==> src/rtl/edge_event_pkg.sv <==
// Shared types and helpers for the edge event arbiter: FSM encoding,
// round-robin pick result and the channel-index width helper.
package edge_event_pkg;

   localparam int MAX_CH = 32;

   typedef enum logic [0:0] {
      IDLE  = 1'b0,
      OFFER = 1'b1
   } evt_state_t;

   typedef struct packed {
      logic       found;
      logic [4:0] idx;
   } rr_pick_t;

   function automatic int ch_w(input int n);
      return $clog2(n);
   endfunction

   // First set bit of pend[n-1:0], searching upward from last+1 and wrapping.
   function automatic rr_pick_t rr_pick(input logic [MAX_CH-1:0] pend,
                                        input int unsigned last,
                                        input int unsigned n);
      rr_pick_t    r;
      int unsigned idx;
      r = '0;
      for (int unsigned i = 1; i <= MAX_CH; i++) begin
         idx = (last + i) % n;
         if (i <= n && !r.found && pend[idx[4:0]]) begin
            r.found = 1'b1;
            r.idx   = idx[4:0];
         end
      end
      return r;
   endfunction

endpackage

==> src/rtl/edge_event_arbiter_sync.sv <==
// Per-channel synchronizer followed by a registered one-cycle rising-edge pulse.
module edge_pulse_sync #(
   parameter int SYNC_STAGES = 2
) (
   input  logic clk,
   input  logic rst,
   input  logic d,
   output logic q
);

   logic [SYNC_STAGES-1:0] sync;
   logic                   hist;

   always_ff @(posedge clk or posedge rst) begin
      if (rst) begin
         sync <= '0;
         hist <= 1'b0;
         q    <= 1'b0;
      end else begin
         sync <= {sync[SYNC_STAGES-2:0], d};
         hist <= sync[SYNC_STAGES-1];
         q    <= sync[SYNC_STAGES-1] & ~hist;
      end
   end

endmodule

==> src/rtl/edge_event_arbiter.sv <==
// Latches synchronized rising edges as pending events and offers them one at a
// time, round-robin, on a valid/ready port; counts events lost to overrun.
module edge_event_arbiter
   import edge_event_pkg::*;
#(
   parameter  int N_CH        = 8,
   parameter  int SYNC_STAGES = 2,
   parameter  int CNT_W       = 8,
   localparam int CH_W        = ch_w(N_CH)
) (
   input  logic             clk,
   input  logic             rst,
   input  logic             en,
   input  logic [N_CH-1:0]  d,
   output logic             evt_valid,
   input  logic             evt_ready,
   output logic [CH_W-1:0]  evt_ch,
   output logic [N_CH-1:0]  pending,
   output logic [CNT_W-1:0] drop_cnt,
   output logic             drop_flag,
   input  logic             clr_drop
);

   localparam int SUM_W = CNT_W + 6;

   logic [N_CH-1:0]   rise;
   evt_state_t        state;
   logic [CH_W-1:0]   last_grant;
   logic              accept;
   logic [N_CH-1:0]   acc_mask, lost, pend_next, cand;
   logic [MAX_CH-1:0] pick_src;
   logic [CH_W-1:0]   pick_last, pick_idx;
   rr_pick_t          pick;
   logic [5:0]        n_lost;
   logic [CNT_W-1:0]  cnt_base, cnt_next;
   logic [SUM_W-1:0]  cnt_sum;

   for (genvar i = 0; i < N_CH; i++) begin : g_ch
      edge_pulse_sync #(.SYNC_STAGES(SYNC_STAGES)) u_sync (
         .clk (clk),
         .rst (rst),
         .d   (d[i]),
         .q   (rise[i])
      );
   end

   assign accept = evt_valid & evt_ready;

   always_comb begin
      acc_mask = '0;
      if (accept) acc_mask[evt_ch] = 1'b1;
      lost      = rise & pending & ~acc_mask;
      pend_next = (pending & ~acc_mask) | rise;
      // After a handshake the accepted channel only competes again if it re-rose.
      cand      = accept ? ((pending & ~acc_mask) | (rise & acc_mask)) : pending;
      pick_src  = '0;
      pick_src[N_CH-1:0] = cand;
      pick_last = accept ? evt_ch : last_grant;
      pick      = rr_pick(pick_src, 32'(pick_last), N_CH);
      pick_idx  = CH_W'(pick.idx);
   end

   always_comb begin
      n_lost = '0;
      for (int i = 0; i < N_CH; i++) n_lost = n_lost + 6'(lost[i]);
      cnt_base = clr_drop ? '0 : drop_cnt;
      cnt_sum  = SUM_W'(cnt_base) + SUM_W'(n_lost);
      cnt_next = (|cnt_sum[SUM_W-1:CNT_W]) ? '1 : cnt_sum[CNT_W-1:0];
   end

   always_ff @(posedge clk or posedge rst) begin
      if (rst) begin
         state      <= IDLE;
         evt_valid  <= 1'b0;
         evt_ch     <= '0;
         pending    <= '0;
         last_grant <= CH_W'(N_CH - 1);
         drop_cnt   <= '0;
         drop_flag  <= 1'b0;
      end else begin
         pending   <= pend_next;
         drop_cnt  <= cnt_next;
         drop_flag <= (drop_flag & ~clr_drop) | (|lost);
         case (state)
            IDLE: begin
               if (en && pick.found) begin
                  evt_ch    <= pick_idx;
                  evt_valid <= 1'b1;
                  state     <= OFFER;
               end
            end
            OFFER: begin
               if (evt_ready) begin
                  last_grant <= evt_ch;
                  if (en && pick.found) begin
                     evt_ch <= pick_idx;
                  end else begin
                     evt_valid <= 1'b0;
                     state     <= IDLE;
                  end
               end
            end
            default: state <= IDLE;
         endcase
      end
   end

endmodule
==> config.mk <==
export PLATFORM = ihp-sg13g2
export DESIGN_NAME = edge_event_arbiter
export DESIGN_NICKNAME = d
export VERILOG_FILES = /design/src/rtl/edge_event_pkg.sv /design/src/rtl/edge_event_arbiter_sync.sv /design/src/rtl/edge_event_arbiter.sv
export SDC_FILE = /design/constraint.sdc
export NUM_CORES = 1
export LEC_CHECK = 0
export BUFFER_PORTS_ARGS = -buffer_cell sg13g2_buf_4
export CAP_MARGIN = 15
export CORE_ASPECT_RATIO = 0.8
export CORE_UTILIZATION = 35
export CTS_CLUSTER_DIAMETER = 50
export DETAILED_ROUTE_END_ITERATION = 6
export GPL_TIMING_DRIVEN = 1
export SETUP_SLACK_MARGIN = 0.02
export SLEW_MARGIN = 20
export SYNTH_ARGS = -nofsm -noshare
export SYNTH_HDL_FRONTEND = slang
export SYNTH_SLANG_ARGS = --single-unit
==> constraint.sdc <==
create_clock -name clk -period 7.6 [get_ports clk]
set_clock_uncertainty 0.2 [all_clocks]
set_input_delay 0.76 -clock clk [delete_from_list [all_inputs] [get_ports clk]]
set_output_delay 0.76 -clock clk [all_outputs]
set_load 0.05 [all_outputs]
Word-level counts from Yosys, hierarchy flattened:

Index checks and enable logic that the tools add are counted.

* flip-flop bits (word level): 57
* input bits: 13
* output and inout port bits: 21
* word-level logic and storage cells: 149

* add/sub/neg operators: 16
* order comparisons: 10
* eq/ne operators: 3
* mux-type cells: 41
* bitwise gates (word level): 28
* reductions and logical operators: 20

Operator list (number)
* 3-bit by 6-bit less-than comparator with 1-bit output, second input constant: 8
* 6-bit 2-to-1 mux: 8
* 8-bit AND: 4
* 8-bit 2-to-1 mux: 4
* 1-bit binary-select mux with 3-bit select: 8
* 8-bit OR: 2
* 1-bit 2-to-1 mux: 14
* 3-bit adder, second input constant: 4
* 6-bit by 1-bit adder with 6-bit output: 2
* 1-bit AND: 10
* 1-bit inverter: 10
* 8-bit by 6-bit adder with 9-bit output: 1
* 1-bit logical AND: 9
* 3-bit 2-to-1 mux: 3
* 8-bit inverter: 1
* 8-bit OR reduction: 1
* 1-bit zero test: 7
* 3-bit by 1-bit adder with 3-bit output, second input constant: 2
* 3-bit by 2-bit adder with 3-bit output, second input constant: 2
* 5-bit by 1-bit adder with 6-bit output: 1
* 2-bit != test, second input constant: 3
* 3-bit one-hot mux with 2 select lines: 1
* 6-bit OR reduction: 1
* 4-bit by 1-bit adder with 5-bit output: 1
* 10 further kinds: 11

Longest topological paths before layout:

Gate-level depths: netlist of the first run.

* depth after elaboration: 37
* depth in mapped cells: 15
* mapped depth without buffers: 12

By module:

A second synthesis of the first run with hierarchy kept.

* cell total of the unflattened synthesis: 447
* area, all modules: 6625.9 µm²

Modules (own cells, without submodules)
* edge_event_arbiter: instances 1, cells an instance 399, area an instance 4913.1 µm², seq. area each 1224.7 µm²
* edge_pulse_sync: instances 8, cells an instance 6, area an instance 214.1 µm², seq. area each 196.0 µm²

Worst setup path before layout of the first run:

No wires, ideal clock.

* path kind: input port to flip-flop
* from: input evt_ready
* to: register drop_cnt[3]
* library setup time: 0.126 ns
* arrival: 2.701 ns
* required time: 7.274 ns
* slack: 4.572 ns
* stages on the path: 13
* path through: buf_8 -> nand3b_1 -> o21ai_1 -> nand2_2 -> a22oi_1 -> o21ai_1 -> nand3b_1 -> a221oi_1 -> xnor2_1 -> a221oi_1 -> o21ai_1 -> nand4_1 -> o21ai_1

* longest elaborated chain between the ends: 14

RTL lines
* start: declaration: RTL line edge_event_arbiter.sv:16 `input logic evt_ready,`
* 1-bit AND (*): RTL line edge_event_arbiter.sv:47 `assign accept = evt_valid & evt_ready;`
* 8-bit 2-to-1 mux (*): RTL line edge_event_arbiter.sv:51 `if (accept) acc_mask[evt_ch] = 1'b1;`
* 8-bit inverter (*): RTL line edge_event_arbiter.sv:52 `lost = rise & pending & ~acc_mask;`
* 8-bit AND (*): RTL line edge_event_arbiter.sv:52
* 1-bit by 1-bit adder with 2-bit output: RTL line edge_event_arbiter.sv:65 `for (int i = 0; i < N_CH; i++) n_lost = n_lost + 6'(lost[i]);`
* 2-bit by 1-bit adder with 3-bit output: RTL line edge_event_arbiter.sv:65
* 3-bit by 1-bit adder with 4-bit output: RTL line edge_event_arbiter.sv:65
* 4-bit by 1-bit adder with 5-bit output: RTL line edge_event_arbiter.sv:65
* 5-bit by 1-bit adder with 6-bit output: RTL line edge_event_arbiter.sv:65
* 6-bit by 1-bit adder with 6-bit output: RTL line edge_event_arbiter.sv:65
* 6-bit by 1-bit adder with 6-bit output (*): RTL line edge_event_arbiter.sv:65
* 8-bit by 6-bit adder with 9-bit output (*): RTL line edge_event_arbiter.sv:67 `cnt_sum = SUM_W'(cnt_base) + SUM_W'(n_lost);`
* 6-bit OR reduction: RTL line edge_event_arbiter.sv:68 `cnt_next = (|cnt_sum[SUM_W-1:CNT_W]) ? '1 : cnt_sum[CNT_W-1:0];`
* 8-bit 2-to-1 mux (*): RTL line edge_event_arbiter.sv:68
* net cnt_next[3]: RTL line edge_event_arbiter.sv:35 `logic [CNT_W-1:0] cnt_base, cnt_next;`
* end signal: assignment: RTL line edge_event_arbiter.sv:82 `drop_cnt <= cnt_next;`
* end: declaration: RTL line edge_event_arbiter.sv:19 `output logic [CNT_W-1:0] drop_cnt,`

Mark *: on every way through the listed nets, which the timed path passes. The rest lies on a longest branch.
A chain may end at the register's enable or synchronous reset.

Final worst setup path of the first run:

Ends and elaborated chain as after synthesis.

==> metrics.txt, run 1 <==
status complete, but fails checks; failing checks fanout limit; post-layout min period 3.50 ns; nets 468; crit-path cells buf_4, buf_1, nand3b_1, o21ai_1, nand2_2, a22oi_1, o21ai_1, nand3b_1, a221oi_1, xnor2_1, a221oi_1, o21ai_1, nand4_1, o21ai_1; initial antenna violation count 0; Total Routing Usage GR 5.89%; final instance area 7490 um2; Startpoint Class input pin; placed cell area 6590 um2; Buf+Inv Stages, Crit Path 2; PD cells 177 nW/um2; fill count 958; Final HPWL DP 8720 um; Yosys reg bits 57; LEAKAGE 634 nW; synthesis-to-layout area growth 23.3%; die footprint 27900 um2; hold crit path type flip-flop to flip-flop; pre-CTS worst setup slack 3.92 ns; # diodes 0; fraction of layout cells with a size suffix above 1 11.5%; CP endpoint kind flip-flop; tap cells 0; area of the multi-input gates 3040 um2; Required @ worst endpoint 7.56 ns; Psw 0.389 mW; Clock power frac 32.8%; root buffer cell buf_8; number of library cell types mapped by synthesis 30; area share of xor/xnor cells in the synthesized design 2.87%; DRC Markers 0; Hold WS 0.00164 ns; simple-gate portion of the synthesized area 22.6%; Hold Fails Final Rpt 0; synth top area cells dfrbpq_1 (46%), o21ai_1 (7.9%), nand2_1 (5.0%), a21oi_1 (4.8%), mux2_1 (4.2%); Pins Over Slew Limit 0; VDD IR-drop max 3370 uV; Primary FF master, synth dfrbpq_1; Max Root-Sink Buffers 2; DR vias 3008; H-tree depth 4; placed cell count 429; Chip Height 153 um; crit-path most repeated cell o21ai_1; initial core utilization 36.5%; Max transition margin 76.2%; final wirelength 11400 um; drt pass-1 iters 4; Gate power share 31.2%; PostCTS Resize Cnt 0; sequential share of power 35.9%; Sw Ratio 29.4%; sequential share of the synthesized area 46.0%; IO buf count 33; Placer Congestion 0.478; max-fanout violation count 1; CTS buffer count 17; final setup vio count 0; crit path kind input pin to flip-flop; Initial DRC Count 182; final worst-path cycle share 46.0%; CP max stage cell o21ai_1; mux cell area share after synthesis 7.32%; largest family of logic cells by synthesized area simple AND/OR/NAND/NOR gates; Core Box Area 16700 um2; first-pass GRT wire length 19200 um; WL/cell 24.8 um; Post-Syn Nets 401; via/cell ratio 6.54; setup TNS 0 ns; compound-gate portion of the synthesized area 17.2%; CTS tree done; RSZ-0062 raised after global routing no; Num Clock Sinks 57; Max-cap violations 0; WP data arrival 3.46 ns; Fmax 0.286 GHz; # rows 30; vias in the first global route 3080; GRT overflow 0; num ports 34; Post-Layout Cell Count 460; Worst Slack Setup Final 4.10 ns; worst-margin pin slew 0.596 ns; crit-path leading delay family compound AO/OA/AOI/OAI gates; post-synth design cell area 6070 um2; post-synth top area share 46.0%; Post-Route Utilization 45.0%; clock slew at reported path FFs 0.03 ns; Internal Pwr Total 0.933 mW; synthesized area per cell 15.7 um2; number of synthesis warnings 1; total power 1.32 mW; CP max FO 7; largest net degree at the start of global routing 17; die width 182 um; post-route ant nets 0; worst stage delay on the critical path 0.46 ns; synthesized instance count 388; leading area contributor after synthesis dfrbpq_1; register area 2790 um2; Clock Latency Late Sink 0.29 ns
## logic make-up after synthesis
family / Yosys count
XOR/XNOR: 12
buffers and inverters: 35
AND/OR/NAND/NOR: 158
flip-flops: 57
AO/OA/AOI/OAI: 107
multiplexers: 19
## path summary, 6_finish.rpt
kind,startpoint,to,slack (ns),cells past startpoint
worst min-delay path,g_ch[5].u_sync.sync[0]$_DFF_PP0_,g_ch[5].u_sync.sync[1]$_DFF_PP0_,0.002,0
max in group asynchronous,rst,last_grant[1]$_DFFE_PP1P_,5.90,5
worst max-delay path,evt_ready,drop_cnt[3]$_DFF_PP0_,4.10,14
min in group asynchronous,rst,drop_cnt[7]$_DFF_PP0_,0.52,2
worst min register to register,g_ch[5].u_sync.sync[0]$_DFF_PP0_,g_ch[5].u_sync.sync[1]$_DFF_PP0_,0.002,0
worst max register to register,evt_ch[2]$_DFFE_PP0P_,drop_cnt[3]$_DFF_PP0_,4.50,12
## cell usage after synthesis (all sizes together) (8+ instances only)
master,number
nor2,25
and2,12
nor2b,16
xnor2,12
nand2b,12
a22oi,8
dfrbpq,57
a21o,9
buf,15
mux2,14
inv,20
nand2,43
nand3,23
o21ai,53
a21oi,32
## state kept, by name, indices dropped and copies added (netlist names)
signal / flops
drop_cnt: 8
g_ch.u_sync.q: 8
state: 1
g_ch.u_sync.sync: 16
pending: 8
g_ch.u_sync.hist: 8
evt_valid: 1
evt_ch: 3
last_grant: 3
drop_flag: 1
## power groups by stage
stage	Combinational, mW	Clock (mW)	Sequential, mW
floorplan	0.270	0	0.510
global placement	0.399	0	0.477
detailed placement	0.405	0	0.478
CTS	0.409	0.442	0.475
global route	0.451	0.456	0.480
finish	0.413	0.434	0.475
## timing repair
| item | 4_1_cts | 5_1_grt |
|---|---|---|
| endpoints found under the hold margin | 7 | 0 |
| hold buffers | 7 | 0 |
| setup buffers | 0 | 0 |
## final cells by class
type / instances / share of cell area (%)
multi-input combinational: 296 / 40.6
sequential: 57 / 37.3
timing repair buffer: 63 / 10.2
clock buffer: 17 / 10.0
inverter: 20 / 1.45
clock inverter: 7 / 0.509
## cells in the final DEF, fill, tap and decap left out, types with 4 or more instances in the layout
cell type       n
a21o_1          9
a21oi_1        32
a221oi_1        5
a22oi_1         8
and2_1         12
buf_1          23
buf_16         16
buf_4          33
dfrbpq_1       57
dlygate4sd3_1   7
inv_1          27
mux2_1         14
mux4_1          5
nand2_1        42
nand2b_1       12
nand3_1        23
nor2_1         24
nor2b_1        16
nor3_1          4
o21ai_1        53
or2_1           6
xnor2_1        12
## worst register-to-register path, delay by kind of cell (launching register included)
family | cells | stage delay [ns]
flip-flops | 1 | 0.25
XOR/XNOR | 1 | 0.28
AO/OA/AOI/OAI | 7 | 1.38
AND/OR/NAND/NOR | 4 | 0.87
## per-layer routing
metal   GRT usage (%)  wire [um]  vias to the layer above
Metal5              0          0                        -
Metal4         0.0805        430                        0
Metal3           9.45       5220                       78
Metal2           14.6       5770                     1385
Metal1              -          -                     1545
No activity file was read; power rests on OpenSTA's default activity.
==> run 2, diff against run 1 <==
==> constraint.sdc (replaced) <==
create_clock -name clk -period 2.8 [get_ports clk]
set_clock_uncertainty 0.2 [all_clocks]
set_input_delay 0.28 -clock clk [delete_from_list [all_inputs] [get_ports clk]]
set_output_delay 0.28 -clock clk [all_outputs]
set_load 0.05 [all_outputs]
==> metrics.txt, run 2 (synthesis gave the netlist of run 1 again) <==
Total Routing Usage GR 6.02% (was 5.89%); DRC Markers 0 (unchanged); Hold Fails Final Rpt 1 (was 0); # rows 30 (unchanged); num ports 34 (unchanged); Pins Over Slew Limit 0 (unchanged); Final HPWL DP 8760 um (was 8720 um); Fmax 0.393 GHz; GRT overflow 0 (unchanged); failing checks hold timing, fanout limit (was fanout limit); clock slew at reported path FFs 0.03 ns (about the same); CP max FO 8 (was 7); IO buf count 33 (unchanged); post-layout min period 2.54 ns; placed cell count 445 (was 429); RSZ-0062 raised after global routing no (unchanged); crit path kind flip-flop to flip-flop (was input pin to flip-flop); largest net degree at the start of global routing 17 (unchanged); VDD IR-drop max 16800 uV (was 3370 uV); LEAKAGE 612 nW (was 634 nW); root buffer cell buf_8 (unchanged); die width 182 um (unchanged); CP endpoint kind flip-flop (unchanged); status complete, but fails checks (unchanged); final instance area 7810 um2 (was 7490 um2); worst-margin pin slew 0.344 ns (was 0.596 ns); tap cells 0 (unchanged); placed cell area 6720 um2 (was 6590 um2); via/cell ratio 6.30 (was 6.54); Chip Height 153 um (unchanged); CTS tree done (unchanged); worst stage delay on the critical path 0.27 ns (was 0.46 ns); die footprint 27900 um2 (unchanged); Max-cap violations 0 (unchanged); max-fanout violation count 1 (unchanged); CP max stage cell o21ai_1 (unchanged); Post-Layout Cell Count 489 (was 460); fraction of layout cells with a size suffix above 1 12.5% (was 11.5%); Num Clock Sinks 57 (unchanged); H-tree depth 4 (unchanged); synthesis-to-layout area growth 28.6% (was 23.3%); DR vias 3083 (was 3008); initial antenna violation count 0 (unchanged); commonest non-fill, non-tap cell in the layout dfrbpq_1 (unchanged); WP data arrival 2.52 ns (was 3.46 ns); fill count 972 (was 958); final setup vio count 0 (unchanged); Core Box Area 16700 um2 (unchanged); drt pass-1 iters 4 (unchanged); Max transition margin 86.3% (was 76.2%); Largest Register g_ch.u_sync.sync (unchanged); final worst-path cycle share 90.9%; Startpoint Class flip-flop (was input pin); most frequent cells in the layout dfrbpq_1 (57), o21ai_1 (53), nand2_1 (42), buf_1 (37), buf_4 (34) (was dfrbpq_1 (57), o21ai_1 (53), nand2_1 (42), buf_4 (33), a21oi_1 (32)); CTS buffer count 17 (unchanged); Required @ worst endpoint 2.77 ns (was 7.56 ns); vias in the first global route 3116 (was 3080); # diodes 0 (unchanged); final wirelength 11700 um (was 11400 um); Largest register FFs 16 (unchanged); Max Root-Sink Buffers 2 (unchanged); Initial DRC Count 134 (was 182); nets 497 (was 468); PD cells 465 nW/um2 (was 177 nW/um2); crit-path cells nand3b_1, buf_2, o21ai_1, nor2_1, a22oi_1, o21ai_1, nand3b_1, a221oi_1, xnor2_1, a221oi_1, o21ai_1, buf_2, nand3_1, mux2_1 (was buf_4, buf_1, nand3b_1, o21ai_1, nand2_2, a22oi_1, o21ai_1, nand3b_1, a221oi_1, xnor2_1, a221oi_1, o21ai_1, nand4_1, o21ai_1); Critical path origin evt_valid$_DFFE_PP0P_ (was evt_ready); hold_sp g_ch[4].u_sync.sync[0]$_DFF_PP0_ (was g_ch[5].u_sync.sync[0]$_DFF_PP0_); Hold WS -0.00280 ns (was 0.00164 ns); Clock Latency Late Sink 0.29 ns (about the same); Placer Congestion 0.474 (was 0.478); initial core utilization 36.5% (unchanged); first-pass GRT wire length 19600 um (was 19200 um); WL/cell 23.9 um (was 24.8 um); worst r2r src evt_valid$_DFFE_PP0P_ (was evt_ch[2]$_DFFE_PP0P_); crit-path most repeated cell o21ai_1 (unchanged); setup TNS 0 ns (unchanged); post-route ant nets 0 (unchanged); hold crit path type flip-flop to flip-flop (unchanged)
[run 2: layout make-up]
class | count | area, um2 | area share, %
multi-input cells | 296 | 3040 | 39.0
flip-flops and latches | 57 | 2790 | 35.8
repair buffers | 92 | 1080 | 13.8
clock buffers | 17 | 749 | 9.60
inverters | 20 | 109 | 1.39
clock inverters | 7 | 38.1 | 0.488
[run 2: final timing paths]
path	end	slack [ns]	cells past startpoint
worst min-delay path	g_ch[4].u_sync.sync[1]$_DFF_PP0_	-0.003	0
worst max-delay path	drop_cnt[5]$_DFF_PP0_	0.26	14
worst min register to register	g_ch[4].u_sync.sync[1]$_DFF_PP0_	-0.003	0
min in group asynchronous	drop_cnt[7]$_DFF_PP0_	0.03	2
worst max register to register	drop_cnt[5]$_DFF_PP0_	0.26	14
max in group asynchronous	last_grant[2]$_DFFE_PP1P_	1.61	5
[run 2: metrics by stage]
step / setup WS (ns) / util [%] / hold WS, ns / power, mW
3_5_place_dp: 0.0839 / 40.4 / -0.0158 / 2.43
4_1_cts: 0.138 / 46.6 / 0.0000144 / 3.63
3_3_place_gp: 0.0950 / 40.4 / -0.0154 / 2.41
6_report: 0.256 / 46.9 / -0.00280 / 3.64
2_1_floorplan: 0.168 / - / -0.0164 / 2.12
5_1_grt: 0.0220 / 46.9 / 0.00713 / 3.81
[run 2: per-layer routing]
layer	wire, um	global-route usage, %	up-vias
Metal1	-	-	1608
Metal2	6030	15.2	1382
Metal3	5200	9.51	93
Metal4	431	0	0
Metal5	0	0	-
[run 2: report_power, final]
group          internal [mW]  total, mW  switching (mW)
sequential              1.22       1.29          0.0687
combinational          0.488       1.17           0.686
clock                  0.860       1.17           0.313
total                   2.57       3.64            1.07
[run 2: worst max-delay path: cells and delay by family (launching register included)]
kind | cells | cell delay, ns
simple gates | 4 | 0.53
compound gates | 6 | 0.91
flops | 1 | 0.25
mux | 1 | 0.15
buf+inv | 2 | 0.25
xor+xnor | 1 | 0.13
[run 2: timing repair]
action                     CTS  global route
resized for setup            0             1
setup endpoints to repair    0            12
setup buffers                0             5
hold endpoints to repair    15             0
hold buffers                15             0
==> run 3, diff against run 2 <==
--- a/config.mk
+++ b/config.mk
@@ -8,10 +8,11 @@
 export BUFFER_PORTS_ARGS = -buffer_cell sg13g2_buf_4
 export CAP_MARGIN = 15
 export CORE_ASPECT_RATIO = 0.8
-export CORE_UTILIZATION = 35
+export CORE_UTILIZATION = 45
 export CTS_CLUSTER_DIAMETER = 50
 export DETAILED_ROUTE_END_ITERATION = 6
 export GPL_TIMING_DRIVEN = 1
+export PLACE_DENSITY = 0.67
 export SETUP_SLACK_MARGIN = 0.02
 export SLEW_MARGIN = 20
 export SYNTH_ARGS = -nofsm -noshare
==> metrics.txt, run 3 (synthesis gave the netlist of run 1 again) <==
status complete, but fails checks (unchanged); failing checks hold timing, fanout limit (unchanged); Hold WS -0.000352 ns (was -0.00280 ns); Clock Latency Late Sink 0.33 ns (was 0.29 ns); total power 3.15 mW (was 3.64 mW); Total Routing Usage GR 7.15% (was 6.02%); CTS buffer count 17 (unchanged); Clock power frac 21.6% (was 32.3%); reg2reg setup slack 0.19 ns (was 0.26 ns); fraction of layout cells with a size suffix above 1 13.0% (was 12.5%); num ports 34 (unchanged); root buffer cell buf_4 (was buf_8); Startpoint Class flip-flop (unchanged); Gate power share 37.7% (was 32.3%); Hold Fails Final Rpt 1 (unchanged); hold crit path type flip-flop to flip-flop (unchanged); die footprint 22900 um2 (was 27900 um2); Chip Height 139 um (was 153 um); Psw 1.00 mW (was 1.07 mW); final wirelength 11700 um (about the same); largest net degree at the start of global routing 17 (unchanged); synthesis-to-layout area growth 23.2% (was 28.6%); Worst R2R Path Depth 16 (was 14); sequential share of power 40.7% (was 35.4%); Pins Over Slew Limit 0 (unchanged); crit path kind flip-flop to flip-flop (unchanged); Required @ worst endpoint 2.80 ns (was 2.77 ns); # rows 27 (was 30); Largest Register g_ch.u_sync.sync (unchanged); worst-margin pin slew 0.439 ns (was 0.344 ns); WL/cell 23.6 um (was 23.9 um); initial antenna violation count 0 (unchanged); GRT overflow 0 (unchanged); commonest non-fill, non-tap cell in the layout dfrbpq_1 (unchanged); Internal Pwr Total 2.14 mW (was 2.57 mW); fill count 716 (was 972); Max transition margin 82.5% (was 86.3%); Max Root-Sink Buffers 2 (unchanged); clock slew at reported path FFs 0.03 ns (about the same); post-route ant nets 0 (unchanged); # diodes 0 (unchanged); LEAKAGE 409 nW (was 612 nW); Core Box Area 13200 um2 (was 16700 um2); CTS tree done (unchanged); Final HPWL DP 9000 um (was 8760 um); setup TNS 0 ns (unchanged); drt pass-1 iters 4 (unchanged); Max-cap violations 0 (unchanged); post-layout min period 2.61 ns (was 2.54 ns); PD cells 421 nW/um2 (was 465 nW/um2); Initial DRC Count 217 (was 134); RSZ-0062 raised after global routing no (unchanged); nets 502 (was 497); DRC Markers 0 (unchanged); Num Clock Sinks 57 (unchanged); final setup vio count 0 (unchanged); via/cell ratio 6.34 (was 6.30); die width 165 um (was 182 um); first-pass GRT wire length 19000 um (was 19600 um); Metal2 Wirelength 5810 um (was 6030 um); DR vias 3131 (was 3083); IO buf count 33 (unchanged); final worst-path cycle share 93.3% (was 90.9%); max-fanout violation count 1 (unchanged); H-tree depth 4 (unchanged); most frequent cells in the layout dfrbpq_1 (57), o21ai_1 (53), nand2_1 (42), buf_1 (41), buf_4 (36) (was dfrbpq_1 (57), o21ai_1 (53), nand2_1 (42), buf_1 (37), buf_4 (34)); DR WL Metal4 341 um (was 431 um); WP data arrival 2.61 ns (was 2.52 ns); Placer Congestion 0.476 (was 0.474); CP endpoint kind flip-flop (unchanged); Sw Ratio 31.8% (was 29.4%); CP max FO 7 (was 8); Worst Hold Depth 0 (unchanged); initial core utilization 45.9% (was 36.5%); tap cells 0 (unchanged); WL Metal3 5520 um (was 5200 um); vias in the first global route 3211 (was 3116); Fmax 0.383 GHz (was 0.393 GHz); VDD IR-drop max 8290 uV (was 16800 uV); Largest register FFs 16 (unchanged)
==> run 3: worst max-delay path: stages (launching register included) <==
cell      delay (ns)
dfrbpq_1        0.25
buf_2           0.13
nand2b_1        0.13
o21ai_1         0.13
buf_1           0.18
xnor2_1         0.15
xnor2_1         0.13
xnor2_1         0.14
xnor2_1         0.17
nand2_1         0.13
a21oi_1         0.13
a221oi_1        0.10
o21ai_1         0.14
buf_1           0.10
nand4_1         0.11
buf_2           0.12
o21ai_1         0.04
==> run 3: cell type report <==
cell class / instances / area (um2) / area share, %
clock buffers: 17 / 392 / 5.24
repair buffers: 97 / 1100 / 14.7
inverters: 20 / 109 / 1.46
clock inverters: 7 / 38.1 / 0.509
multi-input cells: 296 / 3050 / 40.8
flip-flops and latches: 57 / 2790 / 37.3
==> run 3: per-layer routing <==
metal / vias up / GRT usage [%] / part of all wire [%]
Metal1: 1618 / - / -
Metal2: 1441 / 16.1 / 50
Metal3: 72 / 12.7 / 47
Metal4: 0 / 0.0586 / 2.9
Metal5: - / 0 / 0
==> run 3: per-stage QoR <==
step	instance area, um2	instances	utilization [%]	setup slack (ns)	hold slack (ns)
floorplan	6070	388	-	0.168	-0.0164
global placement	6720	446	50.8	0.0585	-0.0160
CTS	7380	484	55.8	0.105	0.000708
detailed placement	6720	446	50.8	0.0100	-0.0158
finish	7480	494	56.5	0.186	-0.000352
global route	7480	494	56.5	0.0150	0.00234
==> run 3: worst paths after layout <==
kind | startpoint | end
max | evt_ch[1]$_DFFE_PP0P_ | drop_cnt[3]$_DFF_PP0_
min | g_ch[7].u_sync.sync[0]$_DFF_PP0_ | g_ch[7].u_sync.sync[1]$_DFF_PP0_
max reg2reg | evt_ch[1]$_DFFE_PP0P_ | drop_cnt[3]$_DFF_PP0_
min reg2reg | g_ch[7].u_sync.sync[0]$_DFF_PP0_ | g_ch[7].u_sync.sync[1]$_DFF_PP0_
max in group asynchronous | rst | g_ch[6].u_sync.hist$_DFF_PP0_
min in group asynchronous | rst | g_ch[4].u_sync.sync[1]$_DFF_PP0_
==> run 3: power by group through the flow <==
stage	Sequential, mW	Combinational [mW]	Clock (mW)
2_1_floorplan	1.38	0.732	0
3_3_place_gp	1.29	1.12	0
3_5_place_dp	1.29	1.14	0
4_1_cts	1.28	1.15	0.693
5_1_grt	1.29	1.28	0.730
6_report	1.28	1.18	0.680
==> run 3: what timing repair did <==
item / 4_1_cts / 5_1_grt
endpoints found under the setup margin: 0 / 12
setup buffers: 0 / 10
hold buffers: 14 / 0
gates resized for setup: 0 / 2
endpoints found under the hold margin: 14 / 0
